`src/rtl/fixed_pkg.sv`:
```
// fixed_pkg: shared widths, FSM states and saturation constants for the 26.6 fixed-point units
package fixed_pkg;
  localparam int WIDTH = 32;
  localparam int FRAC_BITS = 6;
  localparam int N = WIDTH + FRAC_BITS;
  localparam int CW = $clog2(N);
  localparam logic [CW-1:0] CNT_INIT = CW'(N - 1);
  localparam logic [WIDTH-1:0] SAT_POS = 32'h7FFF_FFFF;
  localparam logic [WIDTH-1:0] SAT_NEG = 32'h8000_0000;
  typedef enum logic [1:0] {IDLE, ITERATE, FIX} state_t;
  function automatic logic [WIDTH-1:0] abs_val(input logic [WIDTH-1:0] x);
    return x[WIDTH-1] ? -x : x;
  endfunction
endpackage

```
`src/rtl/fixed_udiv_step.sv`:
```
// fixed_udiv_step: one combinational restoring-division step (rem, dvd, dsr) -> (rem', dvd')
module fixed_udiv_step
  import fixed_pkg::*;
(
  input  logic [WIDTH-1:0] i_rem,
  input  logic [N-1:0]     i_dvd,
  input  logic [WIDTH-1:0] i_dsr,
  output logic [WIDTH-1:0] o_rem,
  output logic [N-1:0]     o_dvd
);
  logic [WIDTH:0] w_trial;
  assign w_trial = {i_rem, i_dvd[N-1]} - {1'b0, i_dsr};
  assign o_rem = w_trial[WIDTH] ? {i_rem[WIDTH-2:0], i_dvd[N-1]} : w_trial[WIDTH-1:0];
  assign o_dvd = {i_dvd[N-2:0], ~w_trial[WIDTH]};
endmodule

```
`src/rtl/fixed_int26_6_div.sv`:
```
// fixed_int26_6_div: signed 26.6 sequential divider, (A<<6)/B, Ready/Stop operand and result channels
module fixed_int26_6_div
  import fixed_pkg::*;
(
  input  logic               clk,
  input  logic               srstn,
  input  logic               goValid,
  output logic               goStop,
  output logic               doneValid,
  input  logic               doneStop,
  input  logic               operandsReady,
  input  logic [2*WIDTH-1:0] operandsData,
  output logic               operandsStop,
  output logic               resultReady,
  output logic [WIDTH-1:0]   resultData,
  input  logic               resultStop
);
  state_t             r_state, w_state_nx;
  logic [2*WIDTH-1:0] r_op;
  logic               r_op_valid, r_sign_q, r_sign_a, r_div0, r_result_ready;
  logic [WIDTH-1:0]   r_rem, r_dsr, r_result, w_a, w_b, w_rem_nx, w_q;
  logic [N-1:0]       r_dvd, w_dvd_nx;
  logic [CW-1:0]      r_cnt;
  logic               w_load, w_write;
  assign goStop = doneStop;
  assign doneValid = goValid;
  assign w_a = r_op[WIDTH-1:0];
  assign w_b = r_op[2*WIDTH-1:WIDTH];
  assign operandsStop = r_op_valid & (r_state != IDLE);
  assign resultReady = r_result_ready;
  assign resultData = r_result;
  assign w_load = (r_state == IDLE) & r_op_valid;
  assign w_write = (r_state == FIX) & ~r_result_ready;
  assign w_q = r_div0 ? (r_sign_a ? SAT_NEG : SAT_POS)
                      : (r_sign_q ? -r_dvd[WIDTH-1:0] : r_dvd[WIDTH-1:0]);
  fixed_udiv_step u_step (
    .i_rem(r_rem),
    .i_dvd(r_dvd),
    .i_dsr(r_dsr),
    .o_rem(w_rem_nx),
    .o_dvd(w_dvd_nx)
  );
  always_comb begin
    w_state_nx = r_state;
    if (w_load) w_state_nx = ITERATE;
    else if (r_state == ITERATE && r_cnt == '0) w_state_nx = FIX;
    else if (w_write) w_state_nx = IDLE;
  end
  always_ff @(posedge clk) begin
    if (!srstn) begin
      r_state <= IDLE;
      r_op_valid <= 1'b0;
      r_result_ready <= 1'b0;
      r_cnt <= '0;
    end else begin
      r_state <= w_state_nx;
      if (!operandsStop) r_op_valid <= operandsReady;
      if (w_load) r_cnt <= CNT_INIT;
      else if (r_state == ITERATE && r_cnt != '0) r_cnt <= r_cnt - 1'b1;
      if (w_write) r_result_ready <= 1'b1;
      else if (r_result_ready && !resultStop) r_result_ready <= 1'b0;
    end
  end
  always_ff @(posedge clk) begin
    if (!operandsStop) r_op <= operandsData;
    if (w_load) begin
      r_sign_q <= w_a[WIDTH-1] ^ w_b[WIDTH-1];
      r_sign_a <= w_a[WIDTH-1];
      r_div0 <= (w_b == '0);
      r_rem <= '0;
      r_dvd <= {abs_val(w_a), {FRAC_BITS{1'b0}}};
      r_dsr <= abs_val(w_b);
    end else if (r_state == ITERATE) begin
      r_rem <= w_rem_nx;
      r_dvd <= w_dvd_nx;
    end
    if (w_write) r_result <= w_q;
  end
endmodule
```
`config.mk`:
```
export PLATFORM = ihp-sg13g2
export DESIGN_NAME = fixed_int26_6_div
export DESIGN_NICKNAME = d
export VERILOG_FILES = /design/src/rtl/fixed_pkg.sv /design/src/rtl/fixed_udiv_step.sv /design/src/rtl/fixed_int26_6_div.sv
export SDC_FILE = /design/constraint.sdc
export NUM_CORES = 1
export LEC_CHECK = 0
export BUFFER_PORTS_ARGS = -buffer_cell sg13g2_buf_2
export CAP_MARGIN = 40
export CELL_PAD_IN_SITES_DETAIL_PLACEMENT = 1
export CELL_PAD_IN_SITES_GLOBAL_PLACEMENT = 1
export CORE_MARGIN = 30
export CORE_UTILIZATION = 48
export CTS_CLUSTER_DIAMETER = 60
export DETAILED_ROUTE_END_ITERATION = 12
export PLACE_DENSITY = 0.82
export SKIP_LAST_GASP = 1
export SYNTH_ARGS = -nofsm -noshare
export SYNTH_HDL_FRONTEND = slang
export SYNTH_SLANG_ARGS = --single-unit
```
`constraint.sdc`:
```
create_clock -name clk -period 3 [get_ports clk]
set_input_delay 0.3 -clock clk [delete_from_list [all_inputs] [get_ports clk]]
set_output_delay 0.3 -clock clk [all_outputs]
set_load 0.02 [all_outputs]
```
`ihp-sg13g2_excerpts/config.mk`:
```
# Excerpt of ihp-sg13g2/config.mk
# The design's config.mk overrides what is set with ?=.
export DONT_USE_CELLS += \
sg13g2_lgcp_1 \
sg13g2_sighold \
sg13g2_slgcp_1 \
sg13g2_dfrbp_2
export IO_PLACER_V ?= Metal2
export IO_PLACER_H ?= Metal3
export CORE_MARGIN ?= 17.5
export PLACE_DENSITY ?= 0.65
export MIN_ROUTING_LAYER    ?= Metal2
export MAX_ROUTING_LAYER    ?= Metal5
```
`ihp-sg13g2_excerpts/tech.lef`:
```
# Excerpt of ihp-sg13g2/lef/sg13g2_tech.lef
LAYER Metal1
  TYPE ROUTING ;
  DIRECTION HORIZONTAL ;
  PITCH 0.42 ;
  WIDTH 0.16 ;
END Metal1
LAYER Metal2
  TYPE ROUTING ;
  DIRECTION VERTICAL ;
  PITCH 0.48 ;
  WIDTH 0.20 ;
END Metal2
LAYER Metal3
  TYPE ROUTING ;
  DIRECTION HORIZONTAL ;
  PITCH 0.42 ;
  WIDTH 0.20 ;
END Metal3
LAYER Metal4
  TYPE ROUTING ;
  DIRECTION VERTICAL ;
  PITCH 0.48 ;
  WIDTH 0.20 ;
END Metal4
LAYER Metal5
  TYPE ROUTING ;
  DIRECTION HORIZONTAL ;
  PITCH 0.42 ;
  WIDTH 0.20 ;
END Metal5
# Excerpt of ihp-sg13g2/lef/sg13g2_stdcell.lef
SITE CoreSite
  CLASS CORE ;
  SIZE 0.48 BY 3.78 ;
END CoreSite
```
`ihp-sg13g2_excerpts/setRC.tcl`:
```
# Excerpt of ihp-sg13g2/setRC.tcl
# kohm/um and pF/um, for estimates until the routed wires are extracted.
set_layer_rc -layer Metal2 -resistance 2.53519E-03 -capacitance 1.69121E-04
set_layer_rc -layer Metal3 -resistance 1.54329E-03 -capacitance 1.82832E-04
set_layer_rc -layer Metal4 -resistance 6.31424E-04 -capacitance 1.66454E-04
set_layer_rc -layer Metal5 -resistance 6.84051E-04 -capacitance 8.57431E-05
set_wire_rc -signal -resistance 2.07259E-03 -capacitance 1.73072E-04
set_wire_rc -clock -resistance 2.48603E-03 -capacitance 1.44812E-04
```
`ihp-sg13g2_excerpts/cells.lib`:
```
/* An excerpt, not the whole library; the values are those that the flow read. Cells: for some kinds
   of gate, the type with the most instances after synthesis. Some cells of the worst setup path
   after layout are included. Delay tables are given for some arcs of that path. Where several
   tables fit an arc's edges, the slowest sets its delay; tables that set no delay on this path are
   left out. The other tables are samples, cut to their first index points. Other cells, attributes
   and tables are omitted. */
/* ihp-sg13g2/lib/sg13g2_stdcell_typ_1p20V_25C.lib */
library (sg13g2_stdcell_typ_1p20V_25C) {
  delay_model : table_lookup;
  capacitive_load_unit (1,pf);
  leakage_power_unit : "1pW";
  time_unit : "1ns";
  voltage_unit : "1V";
  nom_temperature : 25;
  nom_voltage : 1.2;
  operating_conditions (sg13g2_stdcell_typ_1p20V_25C) {
    process : 1;
    temperature : 25;
    voltage : 1.2;
  }
  lu_table_template (TIMING_DELAY_7x7ds1) {
    variable_1 : input_net_transition;
    variable_2 : total_output_net_capacitance;
  }
  power_lut_template (passive_POWER_7x1ds1) {
    variable_1 : input_transition_time;
  }
  cell (sg13g2_buf_1) {
    area : 7.2576;
    cell_leakage_power : 110.317;
    pin (X) {
      direction : "output";
      function : "A";
    }
    pin (A) {
      direction : "input";
      capacitance : 0.00226339;
    }
  }
  cell (sg13g2_dfrbpq_1) {
    area : 48.9888;
    cell_leakage_power : 510.516;
    pin (Q) {
      direction : "output";
      function : "IQ";
    }
    pin (CLK) {
      direction : "input";
      capacitance : 0.00276968;
      internal_power () {
        rise_power (passive_POWER_7x1ds1) {
          index_1 ("0.0186, 0.0966");
          values ( \
            "0.0110468, 0.0106605" \
          );
        }
      }
    }
    pin (D) {
      direction : "input";
      capacitance : 0.00141962;
    }
    pin (RESET_B) {
      direction : "input";
      capacitance : 0.00508666;
    }
    ff (IQ,IQN) {
      clear : "RESET_B'";
      clocked_on : "CLK";
      next_state : "D";
    }
  }
  cell (sg13g2_nand2_1) {
    area : 7.2576;
    cell_leakage_power : 81.2456;
    pin (Y) {
      direction : "output";
      function : "!(A*B)";
    }
    pin (A) {
      direction : "input";
      capacitance : 0.00288593;
    }
    pin (B) {
      direction : "input";
      capacitance : 0.00297812;
    }
  }
  cell (sg13g2_nand3b_1) {
    area : 12.7008;
    pin (Y) {
      direction : "output";
      function : "!(!A_N*B*C)";
      timing () {
        related_pin : "C";
        timing_sense : negative_unate;
        timing_type : combinational;
        cell_fall (TIMING_DELAY_7x7ds1) {
          index_1 ("0.0186, 0.0966, 0.174, 0.3294, 0.6408, 1.263, 2.5074");
          index_2 ("0.001, 0.0234, 0.039, 0.0648, 0.108, 0.18, 0.3");
          values ( \
            "0.0602347, 0.196311, 0.289526, 0.443685, 0.701302, 1.13078, 1.84671", \
            "0.0852217, 0.226951, 0.320666, 0.475036, 0.733121, 1.16292, 1.87931", \
            "0.10193, 0.253028, 0.347963, 0.502714, 0.761096, 1.19073, 1.90678", \
            "0.125252, 0.297875, 0.3982, 0.556315, 0.81563, 1.24579, 1.96327", \
            "0.156048, 0.372453, 0.48493, 0.655241, 0.923731, 1.35708, 2.07363", \
            "0.194118, 0.488339, 0.623842, 0.820704, 1.115, 1.57035, 2.29791", \
            "0.252543, 0.653643, 0.835225, 1.07949, 1.42691, 1.93549, 2.71271" \
          );
        }
      }
    }
    pin (A_N) {
      direction : "input";
      capacitance : 0.00222256;
    }
    pin (B) {
      direction : "input";
      capacitance : 0.00297309;
    }
    pin (C) {
      direction : "input";
      capacitance : 0.00298984;
    }
  }
  cell (sg13g2_o21ai_1) {
    area : 9.072;
    cell_leakage_power : 126.64;
    pin (Y) {
      direction : "output";
      function : "!((A1+A2)*B1)";
      timing () {
        related_pin : "B1";
        timing_sense : negative_unate;
        timing_type : combinational;
        when : "(!A1 * A2)";
        cell_rise (TIMING_DELAY_7x7ds1) {
          index_1 ("0.0186, 0.0966, 0.174, 0.3294, 0.6408, 1.263, 2.5074");
          index_2 ("0.001, 0.0234, 0.039, 0.0648, 0.108, 0.18, 0.3");
          values ( \
            "0.0262113, 0.103863, 0.156151, 0.242507, 0.386914, 0.627693, 1.0289", \
            "0.049992, 0.147256, 0.200681, 0.287231, 0.43188, 0.672791, 1.0747", \
            "0.0625123, 0.18345, 0.241251, 0.329751, 0.474512, 0.715363, 1.11694", \
            "0.0802571, 0.241576, 0.311932, 0.411152, 0.56194, 0.803997, 1.20556", \
            "0.103777, 0.328262, 0.421662, 0.547293, 0.722422, 0.979961, 1.38616", \
            "0.13537, 0.446501, 0.576663, 0.744918, 0.972709, 1.28196, 1.72688", \
            "0.176977, 0.604649, 0.788552, 1.02673, 1.33513, 1.7471, 2.29607" \
          );
        }
      }
    }
    pin (A1) {
      direction : "input";
      capacitance : 0.00337155;
    }
    pin (A2) {
      direction : "input";
      capacitance : 0.0033406;
    }
    pin (B1) {
      direction : "input";
      capacitance : 0.00320963;
    }
  }
  cell (sg13g2_or3_2) {
    area : 14.5152;
    pin (X) {
      direction : "output";
      function : "(A+B+C)";
      timing () {
        related_pin : "B";
        timing_sense : positive_unate;
        timing_type : combinational;
        cell_fall (TIMING_DELAY_7x7ds1) {
          index_1 ("0.0186, 0.0966, 0.174, 0.3294, 0.6408, 1.263, 2.5074");
          index_2 ("0.001, 0.0468, 0.078, 0.1296, 0.216, 0.36, 0.6");
          values ( \
            "0.162252, 0.253196, 0.29382, 0.355497, 0.453527, 0.613858, 0.880199", \
            "0.19095, 0.282222, 0.323342, 0.384695, 0.482738, 0.643483, 0.909409", \
            "0.214567, 0.306466, 0.347586, 0.409424, 0.507473, 0.668036, 0.934152", \
            "0.253358, 0.348234, 0.390093, 0.45225, 0.550885, 0.711587, 0.977972", \
            "0.3108, 0.411926, 0.454646, 0.517968, 0.616838, 0.777972, 1.0444", \
            "0.388263, 0.501672, 0.546548, 0.610675, 0.710829, 0.871315, 1.13769", \
            "0.493124, 0.62597, 0.676313, 0.744563, 0.846058, 1.00856, 1.27469" \
          );
        }
      }
    }
    pin (A) {
      direction : "input";
      capacitance : 0.00258569;
    }
    pin (B) {
      direction : "input";
      capacitance : 0.00252154;
    }
    pin (C) {
      direction : "input";
      capacitance : 0.00239671;
    }
  }
  cell (sg13g2_xnor2_1) {
    area : 14.5152;
    cell_leakage_power : 194.767;
    pin (Y) {
      direction : "output";
      function : "!(A^B)";
    }
    pin (A) {
      direction : "input";
      capacitance : 0.00562179;
    }
    pin (B) {
      direction : "input";
      capacitance : 0.00508831;
    }
  }
}
```
The excerpt's cells in the synthesized netlist
instances and area
  library cell      count  total area (sq um)
  o21ai_1           233    2113.8
  dfrbpq_1          211    10336.6
  nand2_1           145    1052.4
  xnor2_1           104    1509.6
  buf_1             93     675.0
  nand3b_1          10     127.0
  or3_2             2      29.0
  other types (28)  570    6086.0
  total             1368   21929.4

Slew, load and delay along the final worst setup path
With extracted wires. A load is pins plus wire; the timer also models wire resistance, so a delay can differ from the table's value at that load.

launch
  path type = register -> register
  clock arrival at the launching flip-flop = 0.2862 ns

arcs
  library cell  pins      transitions   input wire delay (ns)  input transition (ns)  load capacitance (pF)  cell delay (ns)  arrival at the output (ns)
  dfrbpq_1      CLK -> Q  rise -> fall  0.0000                 0.0258                 0.0285                 0.2237           0.5099
  or4_1         A -> X    fall -> fall  0.0004                 0.0929                 0.0209                 0.2884           0.7988
  nor4_2        D -> Y    fall -> rise  0.0003                 0.1037                 0.0186                 0.1957           0.9948
  nand4_1       D -> Y    rise -> fall  0.0003                 0.2125                 0.0179                 0.2767           1.2718
  nor4_2        D -> Y    fall -> rise  0.0003                 0.2306                 0.0122                 0.1872           1.4594
  nand3b_1      C -> Y    rise -> fall  0.0001                 0.1804                 0.0224                 0.2482           1.7077
  nor4_2        D -> Y    fall -> rise  0.0002                 0.2142                 0.0152                 0.2030           1.9109
  nand2_2       A -> Y    rise -> fall  0.0001                 0.1997                 0.0182                 0.1200           2.0310
  or3_1         C -> X    fall -> fall  0.0005                 0.0923                 0.0148                 0.1860           2.2175
  or3_2         B -> X    fall -> fall  0.0001                 0.0697                 0.0098                 0.1986           2.4162
  or3_2         C -> X    fall -> fall  0.0001                 0.0504                 0.0177                 0.1924           2.6086
  or4_1         D -> X    fall -> fall  0.0002                 0.0620                 0.0111                 0.1940           2.8028
  o21ai_1       B1 -> Y   fall -> rise  0.0003                 0.0666                 0.0026                 0.0471           2.8501

at the end point
  data arrival time = 2.8502 ns
  required time = 3.1625 ns
  path slack = 0.3123 ns

==> flow_metrics.py <==
metrics = {
    "critical_path": {
        "cp.required_ns": 3.16,
        "end_kind": "flop",
        "path_cells": "or4_1 -> nor4_2 -> nand4_1 -> nor4_2 -> nand3b_1 -> nor4_2 -> nand2_2 -> or3_1 -> or3_2 -> or3_2 -> or4_1 -> o21ai_1",
        "cp_common_cell": "nor4_2",
        "r2r_setup_slack_ns": 0.31,
        "cpPeakStageDelay_ns": 0.29,
        "cp.arrival_ns": 2.85,
        "worst_r2r_endpoint": "r_dsr[31]",
        "path_class": "reg2reg",
        "crit_path_start_kind": "flop",
        "path_max_fanout": 6,
        "worstRegToRegCells": 12,
        "crit_path_top_delay_cell": "or4_1",
        "r2r-start": "r_op[32]",
    },
    "routing": {
        "viasPerCell": 5.74,
        "wl_per_cell_um": 26.2,
        "first_pass_iters": 5,
        "routed_wirelength_um": 45200,
        "ant_nets": 0,
        "drt_iter0_drc": 498,
        "vias": 9885,
        "drc": 0,
    },
    "timing": {
        "fin_crit_sh_pct": 89.6,
        "period_needed_ns": 2.69,
        "fin_setup_tns_ns": 0,
        "drv_fanout": 0,
        "slew_headroom_pct": 81.0,
        "hold_ws_ns": 0.172,
        "setup_viol": 0,
        "worst_pin_slew_ns": 0.476,
        "finalClockSkew_ns": 0.0126,
        "fmax_ghz": 0.372,
        "rsz0062_at_grt": "no",
        "slew_violations": 0,
        "hold_violations": 0,
    },
    "power": {
        "powerDensity_mw_per_mm2": 352,
        "power_frac_comb_pct": 17.0,
        "p_int_mw": 7.02,
        "swShare_pct": 23.6,
        "irDropWorstVdd_mv": 17.6,
        "p_clk_share_pct": 30.6,
        "seq_power_share_pct": 52.4,
        "p_sw_mw": 2.17,
        "power.leakage_nw": 1170,
    },
    "synth": {
        "synth_cell_types": 35,
        "synth_area_per_cell_um2": 16.0,
        "synthFlopType": "dfrbpq_1",
        "synth_cells": 1368,
        "synth_top_area_cell": "dfrbpq_1",
        "synth_area_leaders": "dfrbpq_1 47%, o21ai_1 9.6%, xnor2_1 6.9%",
        "ys_seq_area_share_pct": 47.1,
        "yosysWarnings": 1,
        "yosys.area.top_type_share_pct": 47.1,
        "syn_area_mm2": 0.0219,
        "ys_ff_latch": 211,
    },
    "global_routing": {
        "grt_use_metal4_pct": 0,
        "grtUsageTotal_pct": 7.81,
        "antenna_found_initial": 0,
        "grt_pass1_wl_um": 71200,
        "metal3_usage_pct": 13.7,
        "top_usage_layer": "Metal2",
        "gr-usage-metal2_pct": 17.9,
        "grt_overflow": 0,
        "grt_max_degree": 9,
        "grt_pass1_vias": 10700,
    },
    "clock_tree": {
        "clock_latency_ns": 0.30,
        "numClockSinks": 211,
        "cts.clk_slew.worst_paths_ns": 0.03,
        "cts_buffer_depth": 3,
        "cts_setup_buffers": 0,
        "cts-root-buf": "buf_8",
        "hold_buffers": 0,
        "cts_buffers": 39,
        "cts_tree": "built",
        "htreeDepth": 3,
        "cts.repair.resized": 0,
    },
    "placed_design": {
        "port-buffer-count": 101,
        "placed_area_mm2": 0.0243,
        "dp_cells": 1672,
        "dp_hpwl_um": 35400,
        "gp_congestion": 0.524,
    },
    "die": {
        "die_x_um": 274,
        "core_mm2": 0.0451,
        "rows": 56,
        "die-height_um": 274,
        "nWellTaps": 0,
        "ios": 106,
        "die-area_mm2": 0.0749,
        "start_util_pct": 48.6,
    },
    "layout": {
        "layout_commonest_cell": "o21ai_1",
        "n_antenna_cell": 0,
        "drive_gt1_share_pct": 9.87,
        "fin_area_mm2": 0.0261,
        "area_delta_synth_final_pct": 19.0,
        "final_cell_mix": "233 x o21ai_1, 211 x dfrbpq_1, 211 x tiehi",
        "fin_nets": 1783,
        "instances_no_fill": 1723,
        "utilization_pct": 57.8,
    },
    "run_status": {
        "status": "completed",
    },
    "job": {
        "max_cap_violations": 0,
    },
    "worst_hold_path": {
        "hold_depth": 3,
        "holdPathEnd": "r_op[5]",
        "holdCritStartpoint": "operandsData[5]",
        "hp-class": "in2reg",
    },
}
flip-flops by register name, indices dropped and copies added, names as in the netlist:
signal       flops
resultData      32
r_op            64
r_op_valid       1
r_cnt            6
r_state          2
r_sign_q         1
r_sign_a         1
r_rem           32
r_div0           1
resultReady      1
r_dvd           38
r_dsr           32
per-layer routing:
layer / vias up / routed length (µm)
Metal3: 100 / 22000
Metal2: 4450 / 22700
Metal1: 5335 / -
Metal5: - / 0
Metal4: 0 / 428
worst max path at each step:
stage | from | end | slack [ns] | cells past startpoint
3_5_place_dp | r_op[32] | r_dsr[31] | 0.37 | 12
2_1_floorplan | r_op[32] | r_dsr[31] | 0.68 | 15
6_report | r_op[32] | r_dsr[31] | 0.31 | 12
5_1_grt | r_rem[1] | r_rem[21] | 0.06 | 14
4_1_cts | r_op[32] | r_dsr[31] | 0.28 | 12
3_3_place_gp | r_op[32] | r_dsr[31] | 0.40 | 12
cells in the mapped netlist, drive strengths merged (3+ instances only):
cell type,instances
o21ai,233
a21oi,42
a221oi,11
nand3b,10
mux2,62
a21o,9
or3,7
dfrbpq,211
nor4,21
or4,11
and3,3
and2,10
nor2,78
inv,46
nand4,8
a22oi,34
nor2b,42
buf,102
or2,18
nand3,50
xor2,41
xnor2,104
nor3,26
nand2b,41
nand2,147
worst max-delay path: cells and delay by family, from the launching register on:
family / cells / cell delay, ns
AOI/OAI and AO/OA: 1 / 0.05
DFF: 1 / 0.22
and+or+nand+nor: 11 / 2.30
power by group through the flow:
stage                     Combinational, mW  Sequential (mW)  Clock [mW]
after floorplan                        1.05             4.79           0
after global placement                 1.50             4.82           0
after detailed placement               1.56             4.84           0
after CTS                              1.58             4.82        2.84
after global routing                   1.76             4.88        2.94
final                                  1.57             4.81        2.81
kinds of logic (layout without fill, tap and decap cells):
group                  Yosys count  after routing  synth area share (%)
XOR/XNOR                       145            145                  9.60
buffers and inverters          148            293                  4.89
flip-flops                     211            211                  47.1
other                            1            211                0.0331
AO/OA/AOI/OAI                  329            329                  14.3
AND/OR/NAND/NOR                472            472                  18.9
multiplexers                    62             62                  5.15
metrics by stage:
step	setup WS, ns	total power [mW]
2_1_floorplan	0.685	5.83
3_3_place_gp	0.401	6.32
3_5_place_dp	0.367	6.41
4_1_cts	0.284	9.24
5_1_grt	0.0565	9.58
6_report	0.312	9.19
area by class of cell:
class / count / area (µm²)
timing repair buffer: 196 / 1630
multi-input combinational: 1008 / 10500
tie: 211 / 1530
inverter: 46 / 250
clock buffer: 45 / 1780
fill: 2999 / 19000
sequential: 211 / 10300
clock inverter: 6 / 49.0
Note: power is estimated with default switching activity, not from simulation.
